## config.mk

```make
export PLATFORM = asap7
export DESIGN_NAME = spi_master_multi
export DESIGN_NICKNAME = d
export VERILOG_FILES = /design/src/rtl/spi_master_multi.sv
export SDC_FILE = /design/constraint.sdc
export NUM_CORES = 1
export LEC_CHECK = 0
export CORE_ASPECT_RATIO = 1.25
export CORE_MARGIN = 2
export CORE_UTILIZATION = 35
export CORNER = BC
export DETAILED_ROUTE_END_ITERATION = 12
export DONT_BUFFER_PORTS = 1
export MAX_ROUTING_LAYER = M5
export PLACE_DENSITY_LB_ADDON = 0.15
export SYNTH_ARGS = -nofsm -noshare
export SYNTH_HDL_FRONTEND = slang
export SYNTH_SLANG_ARGS = --single-unit
```

## constraint.sdc

```tcl
# times in ps, capacitances in fF
create_clock -name clk -period 170 [get_ports clk]
set_input_delay 17 -clock clk [delete_from_list [all_inputs] [get_ports clk]]
set_output_delay 17 -clock clk [all_outputs]
set_load 2 [all_outputs]
```

## src/rtl/spi_master_multi.sv

```systemverilog
// SPI master with a configurable word width and chip-select count, per-transfer CPOL/CPHA and bit order,
// and chip-select hold across words so that multi-word flash commands run under one continuous CS.
module spi_master_multi #(
  parameter int DATA_W  = 8,
  parameter int NUM_CS  = 2,
  parameter int CLK_DIV = 4,
  localparam int CS_W   = (NUM_CS > 1) ? $clog2(NUM_CS) : 1
) (
  input  logic              clk,
  input  logic              rstn,
  input  logic              start,
  input  logic [DATA_W-1:0] tx_data,
  input  logic [CS_W-1:0]   cs_sel,
  input  logic              hold_cs,
  input  logic              cpol,
  input  logic              cpha,
  input  logic              lsb_first,
  output logic              busy,
  output logic              done,
  output logic [DATA_W-1:0] rx_data,
  output logic              spi_clk,
  output logic              spi_out,
  input  logic              spi_in,
  output logic [NUM_CS-1:0] spi_cs_n
);
  localparam int CNT_W = $clog2(CLK_DIV) + 1;
  localparam int EW    = $clog2(2 * DATA_W) + 1;
  localparam logic [CNT_W-1:0] RELOAD    = CNT_W'(CLK_DIV - 1);
  localparam logic [EW-1:0]    LAST_EDGE = EW'(2 * DATA_W - 1);

  typedef enum logic [2:0] {IDLE, SETUP, XFER, TAIL, DESEL, HELD, REL} state_t;

  state_t              state_q, state_d;
  logic [CNT_W-1:0]    cnt_q, cnt_d;
  logic [EW-1:0]       edge_q, edge_d;
  logic [DATA_W-1:0]   sh_q, sh_d, rs_q, rs_d, rx_q, rx_d;
  logic [CS_W-1:0]     sel_q, sel_d;
  logic                hold_q, hold_d, cpol_q, cpol_d, cpha_q, cpha_d, lsb_q, lsb_d;
  logic                spi_clk_q, spi_clk_d, spi_out_q, spi_out_d;
  logic                busy_q, busy_d, done_q, done_d;
  logic [NUM_CS-1:0]   cs_n_q, cs_n_d;
  logic                tick, lead, load, cs_on;

  function automatic logic out_bit(input logic [DATA_W-1:0] w, input logic lsb);
    return lsb ? w[0] : w[DATA_W-1];
  endfunction

  function automatic logic [DATA_W-1:0] tx_shift(input logic [DATA_W-1:0] w, input logic lsb);
    return lsb ? {1'b0, w[DATA_W-1:1]} : {w[DATA_W-2:0], 1'b0};
  endfunction

  function automatic logic [DATA_W-1:0] rx_shift(input logic [DATA_W-1:0] w, input logic b,
                                                 input logic lsb);
    return lsb ? {b, w[DATA_W-1:1]} : {w[DATA_W-2:0], b};
  endfunction

  // Next-state, divider, shift and pad logic.
  always_comb begin
    state_d   = state_q;
    edge_d    = edge_q;
    sh_d      = sh_q;
    rs_d      = rs_q;
    sel_d     = sel_q;
    hold_d    = hold_q;
    cpol_d    = cpol_q;
    cpha_d    = cpha_q;
    lsb_d     = lsb_q;
    spi_clk_d = spi_clk_q;
    spi_out_d = spi_out_q;
    done_d    = 1'b0;
    rx_d      = rx_q;
    lead      = 1'b0;
    load      = 1'b0;
    tick      = (cnt_q == {CNT_W{1'b0}});
    case (state_q)
      IDLE: begin
        if (start) begin
          load      = 1'b1;
          spi_clk_d = cpol;
          state_d   = SETUP;
        end else begin
          spi_clk_d = cpol_q;
        end
      end
      SETUP: begin
        if (tick) begin
          edge_d  = {EW{1'b0}};
          state_d = XFER;
        end else begin
          state_d = SETUP;
        end
      end
      XFER: begin
        if (tick) begin
          spi_clk_d = ~spi_clk_q;
          edge_d    = edge_q + EW'(1);
          lead      = ~edge_q[0];
          // The final trailing edge in CPHA=0 has no next bit, so MOSI keeps the last one.
          if (lead ^ cpha_q) begin
            rs_d = rx_shift(rs_q, spi_in, lsb_q);
          end else if (edge_q != LAST_EDGE) begin
            spi_out_d = out_bit(sh_q, lsb_q);
            sh_d      = tx_shift(sh_q, lsb_q);
          end else begin
            spi_out_d = spi_out_q;
          end
          state_d = (edge_q == LAST_EDGE) ? TAIL : XFER;
        end else begin
          state_d = XFER;
        end
      end
      TAIL: begin
        if (tick && hold_q) begin
          state_d = HELD;
          done_d  = 1'b1;
          rx_d    = rs_q;
        end else if (tick) begin
          state_d = DESEL;
        end else begin
          state_d = TAIL;
        end
      end
      DESEL: begin
        if (tick) begin
          state_d = IDLE;
          done_d  = 1'b1;
          rx_d    = rs_q;
        end else begin
          state_d = DESEL;
        end
      end
      HELD: begin
        // A new target or clock polarity needs a deselect gap before the next word.
        if (start && ((cs_sel != sel_q) || (cpol != cpol_q))) begin
          load      = 1'b1;
          spi_clk_d = cpol;
          state_d   = REL;
        end else if (start) begin
          load    = 1'b1;
          edge_d  = {EW{1'b0}};
          state_d = XFER;
        end else begin
          state_d = HELD;
        end
      end
      REL: begin
        state_d = tick ? SETUP : REL;
      end
      default: begin
        state_d = IDLE;
      end
    endcase

    if (load) begin
      sel_d  = cs_sel;
      hold_d = hold_cs;
      cpol_d = cpol;
      cpha_d = cpha;
      lsb_d  = lsb_first;
      rs_d   = {DATA_W{1'b0}};
      if (!cpha) begin
        spi_out_d = out_bit(tx_data, lsb_first);
        sh_d      = tx_shift(tx_data, lsb_first);
      end else begin
        sh_d = tx_data;
      end
    end else begin
      sel_d = sel_q;
    end

    cnt_d  = (tick || (state_d != state_q)) ? RELOAD : (cnt_q - CNT_W'(1));
    busy_d = !((state_d == IDLE) || (state_d == HELD));
    cs_on  = (state_d == SETUP) || (state_d == XFER) || (state_d == TAIL) || (state_d == HELD);
    for (int i = 0; i < NUM_CS; i++) begin
      cs_n_d[i] = !(cs_on && (sel_d == CS_W'(i)));
    end
  end

  // State and output registers.
  always_ff @(posedge clk or negedge rstn) begin
    if (!rstn) begin
      state_q   <= IDLE;
      cnt_q     <= RELOAD;
      edge_q    <= {EW{1'b0}};
      sh_q      <= {DATA_W{1'b0}};
      rs_q      <= {DATA_W{1'b0}};
      rx_q      <= {DATA_W{1'b0}};
      sel_q     <= {CS_W{1'b0}};
      hold_q    <= 1'b0;
      cpol_q    <= 1'b0;
      cpha_q    <= 1'b0;
      lsb_q     <= 1'b0;
      spi_clk_q <= 1'b0;
      spi_out_q <= 1'b0;
      busy_q    <= 1'b0;
      done_q    <= 1'b0;
      cs_n_q    <= {NUM_CS{1'b1}};
    end else begin
      state_q   <= state_d;
      cnt_q     <= cnt_d;
      edge_q    <= edge_d;
      sh_q      <= sh_d;
      rs_q      <= rs_d;
      rx_q      <= rx_d;
      sel_q     <= sel_d;
      hold_q    <= hold_d;
      cpol_q    <= cpol_d;
      cpha_q    <= cpha_d;
      lsb_q     <= lsb_d;
      spi_clk_q <= spi_clk_d;
      spi_out_q <= spi_out_d;
      busy_q    <= busy_d;
      done_q    <= done_d;
      cs_n_q    <= cs_n_d;
    end
  end

  assign busy     = busy_q;
  assign done     = done_q;
  assign rx_data  = rx_q;
  assign spi_clk  = spi_clk_q;
  assign spi_out  = spi_out_q;
  assign spi_cs_n = cs_n_q;
endmodule

```

==> summary.txt, run 1 <==
Clocking
  – Num CTS Buffers: 5
  – CTS Buffer Depth: 2
  – CTS Sinks: 46
  – CTS root buf: BUFx4
  – Clock transition at the registers of the reported paths: ~23 ps
  – Clock H-tree levels: 2
  – CTS tree: built
  – Skew-Pair Late Insertion Delay: between 40 and 50 ps

Min path
  – Worst Hold Class: input pin to asynchronous set/reset pin

Synth
  – Post-synthesis sequential area ratio: roughly two fifths
  – Ys Warns: 1
  – Flop and latch count out of synthesis: 46
  – Synth area leaders: DFFASRHQNx1 41%, NAND2x1 6.9%, AO21x1 6.7%, OA21x2 6.4%, AND2x2 5.5%
  – Ys async rst share: 100%
  – Netlist Area Pre-Place: 43.1 sq um
  – Synth cell types: 36
  – Largest area contributor in the netlist: DFFASRHQNx1
  – Main synth FF type: DFFASRHQNx1
  – Top-area cell type share of the netlist area: 40.5%
  – Synth Instances: between 300 and 400
  – Syn_area_per_cell: 0.134 sq um

Floorplanning
  – Die area: 228 sq um
  – # rows: 45
  – Placeable Area: ~120 sq um
  – Die height: about 16 um
  – IO Count: 31
  – Die width: ~14 um
  – Initial core utilization: about 36%

Global route
  – Grt M4 use: about 1.7%
  – M3 Use GR: 10.4%
  – M2 usage: 10.3%
  – Vias in the first global route: approximately 3000
  – Largest net degree at the start of global routing: 47
  – GRT overflow: 0
  – GRT Util Overall: roughly 6.3%
  – First-pass GRT wire length: between 1000 and 1500 um
  – Top Usage Layer GRT: M3

Worst setup path
  – Setup crit start kind: flip-flop
  – Crit-path slowest cell: DFFASRHQNx1
  – Crit path cell chain: AND3x4, AND2x4, OA211x2, BUFx3, OAI21x1, AO21x1
  – CP bufs+invs: 1
  – Worst path top cell family by delay: flip-flops
  – Critical path class: flip-flop to flip-flop
  – Nature of the critical path endpoint: flip-flop
  – Crit-path max FO: 8
  – Worst Path Arrival: 217 ps
  – Crit path required time: 203 ps
  – Worst path max stage delay: 54 ps

Timing
  – Final Hold Fails: 1
  – Final setup viols: 36
  – Post-layout minimum cycle time: about 180 ps
  – Measured slew at the worst slew-check pin: about 160 ps
  – Normalized max-slew margin: about 51%
  – Final period util: 108%
  – Final worst slack: -13.9 ps
  – RSZ-0062 raised after global routing: true
  – Hold slack final: -1.18 ps
  – Fmax: 5440 MHz
  – Setup total negative slack: -294 ps
  – Max Slew Vio Count: 0
  – Clock Skew: roughly 3.1 ps

Placed design
  – GPL Wtd Cong: 0.594
  – Dpl cell area: between 50 and 60 sq um
  – HPWL after DPL: 657 um
  – # port buffers: 0

Run status
  – Failing checks: hold timing, setup timing
  – Outcome: complete, but fails checks

Power
  – PD cells: between 50000 and 60000 nW/um^2
  – Worst vdd ir: 12.5 mV
  – Lkg Pwr: ~33 nW

Finish
  – Syn-to-layout area delta: 28.5%
  – Most frequent cells in the layout: 46 x DFFASRHQNx1, 46 x TIEHIx1, 42 x BUFx3
  – Post-route cell area: about 55 sq um
  – Share of cells above drive strength 1: between 40 and 50%
  – Nets: around 450
  – Fillers: between 600 and 700
  – Diode count: 0

Drt
  – Pre-Repair DR Iteration Count: 4
  – Drt total wl: 904 um
  – Number of DRC markers in iteration 0: 82
  – Vias post-DR: between 3000 and 4000
  – Routed Antenna Nets: 0
  – Vias per cell: just over 6
  – Wire per inst: ~1.7 um
  – Remaining DRCs: 0

Job
  – Max Cap Viol: 0
==> per-stage QoR <==
step                setup WS (ps)  hold slack (ps)  instances  power [mW]  util [%]
finish                      -13.9            -1.18        523        2.79      46.3
global route                -18.2             1.67        523        2.89      46.3
CTS                         -15.3           0.0774        517        2.72      45.2
detailed placement          -14.1             6.83        481        2.34      42.0
global placement            -12.5             5.80        481        2.33      42.0
floorplan                   -13.5            -8.79        367        2.07         -
==> state kept, by name (all words and copies together), names as in the netlist, 2 cells and up <==
name,cells
spi_cs_n,2
rx_data,8
state_q,3
sh_q,8
rs_q,8
edge_q,5
cnt_q,3
==> power by group <==
| part | switching [mW] | internal, mW | total [mW] |
|---|---|---|---|
| Sequential | 0.159 | 0.669 | 0.828 |
| Clock | 0.157 | 0.0847 | 0.242 |
| Combinational | 0.784 | 0.933 | 1.72 |
| Total | 1.10 | 1.69 | 2.79 |
==> layout make-up <==
cell class | instances | area [sq um] | area share, %
inverter | 37 | 1.74 | 3.13
clock buffer | 5 | 0.510 | 0.922
multi-input combinational | 222 | 23.5 | 42.5
sequential | 46 | 17.4 | 31.5
timing repair buffer | 74 | 7.03 | 12.7
tie | 46 | 2.01 | 3.64
clock inverter | 3 | 0.496 | 0.896
tap | 90 | 2.62 | 4.74
==> timing repair <==
item | in CTS | in global routing
cloned | 4 | 1
setup buffers | 7 | 5
hold buffers | 17 | 0
setup endpoints to repair | 36 | 37
endpoints found under the hold margin | 62 | 0
pin swaps | 17 | 26
resized for setup | 19 | 17
==> worst reg2reg max path: cells and delay by family (launching register included) <==
family          cells  stage delay (ps)
flops               1               54
compound gates      3               52
simple gates        2               48
buf+inv             1               18
==> Yosys cell counts, types with 2 or more instances <==
cell,n
AND2x2,27
NAND3x1,2
AOI21x1,7
BUFx4f,2
NAND2x1,34
INVx1,35
AOI211x1,2
OR2x2,2
AND3x1,7
XOR2x2,4
DFFASRHQNx1,46
OA211x2,10
AND4x1,4
OAI21x1,18
BUFx2,8
AO221x1,3
OA21x2,27
BUFx3,5
INVx2,2
AO21x1,33
AO32x1,2
OR4x1,4
OR3x1,20
BUFx6f,3
NOR2x1,4
==> layer usage <==
layer  wire length, um  vias up
M1                   -     1267
M2                 343     1792
M3                 473      120
M4                  69       13
M5                  18        0
M6                   0        0
M7                   0        -
==> final timing paths <==
path	to	cells after the start	slack, ps	start
worst max-delay path	busy$_DFF_PN0_	6	-14	cnt_q[0]$_DFF_PN1_
worst min-delay path	edge_q[2]$_DFFE_PN0P_	1	-1	rstn
worst max register to register	busy$_DFF_PN0_	6	-14	cnt_q[0]$_DFF_PN1_
worst min register to register	spi_clk$_DFFE_PN0P_	1	40	spi_clk$_DFFE_PN0P_
max in group asynchronous	cnt_q[0]$_DFF_PN1_	1	113	rstn
min in group clk	cnt_q[2]$_DFF_PN0_	3	2	start
==> cell families (layout without fill, tap and decap cells) <==
| logic type | count (synthesis) | count (layout) | synth area share (%) |
|---|---|---|---|
| xor+xnor | 5 | 5 | 1.86 |
| other cells | 1 | 46 | 0.102 |
| compound gates | 105 | 107 | 26.0 |
| buf+inv | 55 | 119 | 7.75 |
| flops | 46 | 46 | 40.5 |
| simple gates | 110 | 110 | 23.7 |
Note: power is estimated with default switching activity, not from simulation.
==> inputs of run 2 (changes only) <==
--- a/config.mk
+++ b/config.mk
@@ -9,6 +9,7 @@
 export CORE_MARGIN = 2
 export CORE_UTILIZATION = 35
 export CORNER = BC
+export CTS_BUF_LIST = BUFx8_ASAP7_75t_R
 export DETAILED_ROUTE_END_ITERATION = 12
 export DONT_BUFFER_PORTS = 1
 export MAX_ROUTING_LAYER = M5
==> summary.txt, run 2 (synthesis results as in run 1) <==
Worst setup path
  – Crit. Startpoint: cnt_q[0]$_DFF_PN1_
  – Worst path max stage delay: just over 50 ps
  – Reg2reg end: busy$_DFF_PN0_
  – Critical path class: flip-flop to flip-flop
  – Number of cells on the critical path: 6
  – Crit-path slowest cell: DFFASRHQNx1
  – Reg2reg setup slack: -14 ps
  – Crit-path max FO: 8
  – Worst reg2reg path depth: 6
  – Crit path cell chain: AND3x4, AND2x4, OA211x2, BUFx3, OAI21x1, AO21x1
  – Critical path capture point: busy$_DFF_PN0_
  – Nature of the critical path endpoint: flip-flop
  – Worst path top cell family by delay: compound AO/OA/AOI/OAI gates
  – RR Startpoint: cnt_q[0]$_DFF_PN1_
  – Crit path required time: 195 ps
  – Setup crit start kind: flip-flop
  – Worst Path Arrival: 209 ps
  – CP bufs+invs: 1

Finish
  – Diode count: 0
  – Fillers: between 600 and 700
  – Syn-to-layout area delta: 27.8%
  – Nets: between 400 and 500
  – Utilization after layout: a little under half
  – Most frequent cells in the layout: 46 x DFFASRHQNx1, 46 x TIEHIx1, 40 x BUFx3
  – Share of cells above drive strength 1: approximately two fifths

Drt
  – Remaining DRCs: 0
  – Pre-Repair DR Iteration Count: 4
  – Number of DRC markers in iteration 0: between 90 and 100
  – Drt total wl: roughly 890 um
  – Vias per cell: between 6 and 7
  – Routed Antenna Nets: 0
  – Vias post-DR: 3131
  – Wire per inst: between 1.5 and 2 um

Floorplanning
  – Initial core utilization: 36.1%
  – IO Count: 31
  – Die height: ~16 um
  – Placeable Area: about 120 sq um
  – Die area: between 200 and 250 sq um
  – # rows: 45
  – Die width: 13.9 um

Timing
  – Max Slew Vio Count: 0
  – Measured slew at the worst slew-check pin: around 160 ps
  – Normalized max-slew margin: slightly below 50%
  – Post-layout minimum cycle time: around 180 ps
  – Final Hold Fails: 0
  – RSZ-0062 raised after global routing: true
  – Clock Skew: 1.63 ps
  – Hold slack final: 0.820 ps
  – Fmax: 5430 MHz
  – Final period util: 108%
  – Final worst slack: -14.2 ps
  – Final setup viols: 35

Global route
  – GRT Util Overall: ~6%
  – Grt M4 use: under 10%
  – M2 usage: 10.0%
  – Vias in the first global route: 2950
  – M3 Use GR: between 9 and 10%
  – Largest net degree at the start of global routing: 47
  – First-pass GRT wire length: between 1000 and 1500 um
  – Top Usage Layer GRT: M2
  – GRT overflow: 0

Power
  – Worst vdd ir: between 10 and 15 mV
  – Lkg Pwr: 32.5 nW
  – PD cells: 51200 nW/um^2

Run status
  – Failing checks: setup timing
  – Outcome: complete, but fails checks

Clocking
  – CTS tree: built
  – CTS Sinks: 46
  – CTS root buf: BUFx8
  – CTS Buffer Depth: 2
  – Skew-Pair Late Insertion Delay: ~38 ps
  – Num CTS Buffers: 5
  – Clock transition at the registers of the reported paths: around 14 ps
  – Clock H-tree levels: 2

Placed design
  – Dpl ws: -14.1 ps
  – GPL Wtd Cong: 0.594
  – HPWL after DPL: 657 um
  – # port buffers: 0

Job
  – Max Cap Viol: 0

Min path
  – Hold Path Cell Cnt: 3
  – Worst Hold Class: input pin to flip-flop
==> run 2: through the flow <==
step | total power, mW | TNS, ps | std cells | cell area, sq um
floorplan | 2.07 | -269 | 367 | 45.4
finish | 2.82 | -249 | 515 | 55.0
global route | 2.92 | -420 | 515 | 55.0
CTS | 2.76 | -197 | 507 | 53.4
global placement | 2.33 | -217 | 481 | 50.1
detailed placement | 2.34 | -241 | 481 | 50.1
==> run 2: layer usage <==
metal / wire length (um) / vias to the layer above
M2: 339 / 1753
M6: 0 / 0
M3: 459 / 114
M5: 19 / 0
M7: 0 / -
M4: 72 / 13
M1: - / 1251
==> run 2: final cells by class <==
type | instances | area [sq um] | area share (%)
tie cells | 46 | 2.01 | 3.66
clock buffers | 5 | 0.875 | 1.59
flip-flops and latches | 46 | 17.4 | 31.7
well taps | 90 | 2.62 | 4.77
multi-input cells | 222 | 23.6 | 42.8
inverters | 37 | 1.72 | 3.13
clock inverters | 3 | 0.496 | 0.901
repair buffers | 66 | 6.31 | 11.5
==> run 2: timing repair <==
| action | CTS | global route |
|---|---|---|
| gates cloned | 2 | 3 |
| setup buffers | 5 | 5 |
| hold buffers | 11 | 0 |
| hold endpoints to repair | 56 | 0 |
| gates resized for setup | 15 | 19 |
| pin swaps | 17 | 18 |
| setup endpoints to repair | 36 | 37 |
==> run 2: report_power, final <==
part / switching, mW / internal [mW] / leakage, nW
Clock: 0.159 / 0.147 / 0.985
Combinational: 0.776 / 0.906 / 26.1
Sequential: 0.160 / 0.672 / 5.36
Total: 1.10 / 1.73 / 32.5
==> run 2: worst min-delay path: stages <==
cell     delay, ps
AO32x1          18
INVx1            8
AOI21x1          7
==> run 2: how the worst min path moves through the flow <==
stage / to / from / slack [ps]
finish: spi_clk$_DFFE_PN0P_ / start / 0.8
floorplan: cnt_q[0]$_DFF_PN1_ / rstn / -9
CTS: rs_q[0]$_DFFE_PN0P_ / spi_in / 0.3
global placement: edge_q[3]$_DFFE_PN0P_ / rstn / 6
global route: spi_clk$_DFFE_PN0P_ / start / 0.4
detailed placement: edge_q[2]$_DFFE_PN0P_ / rstn / 7
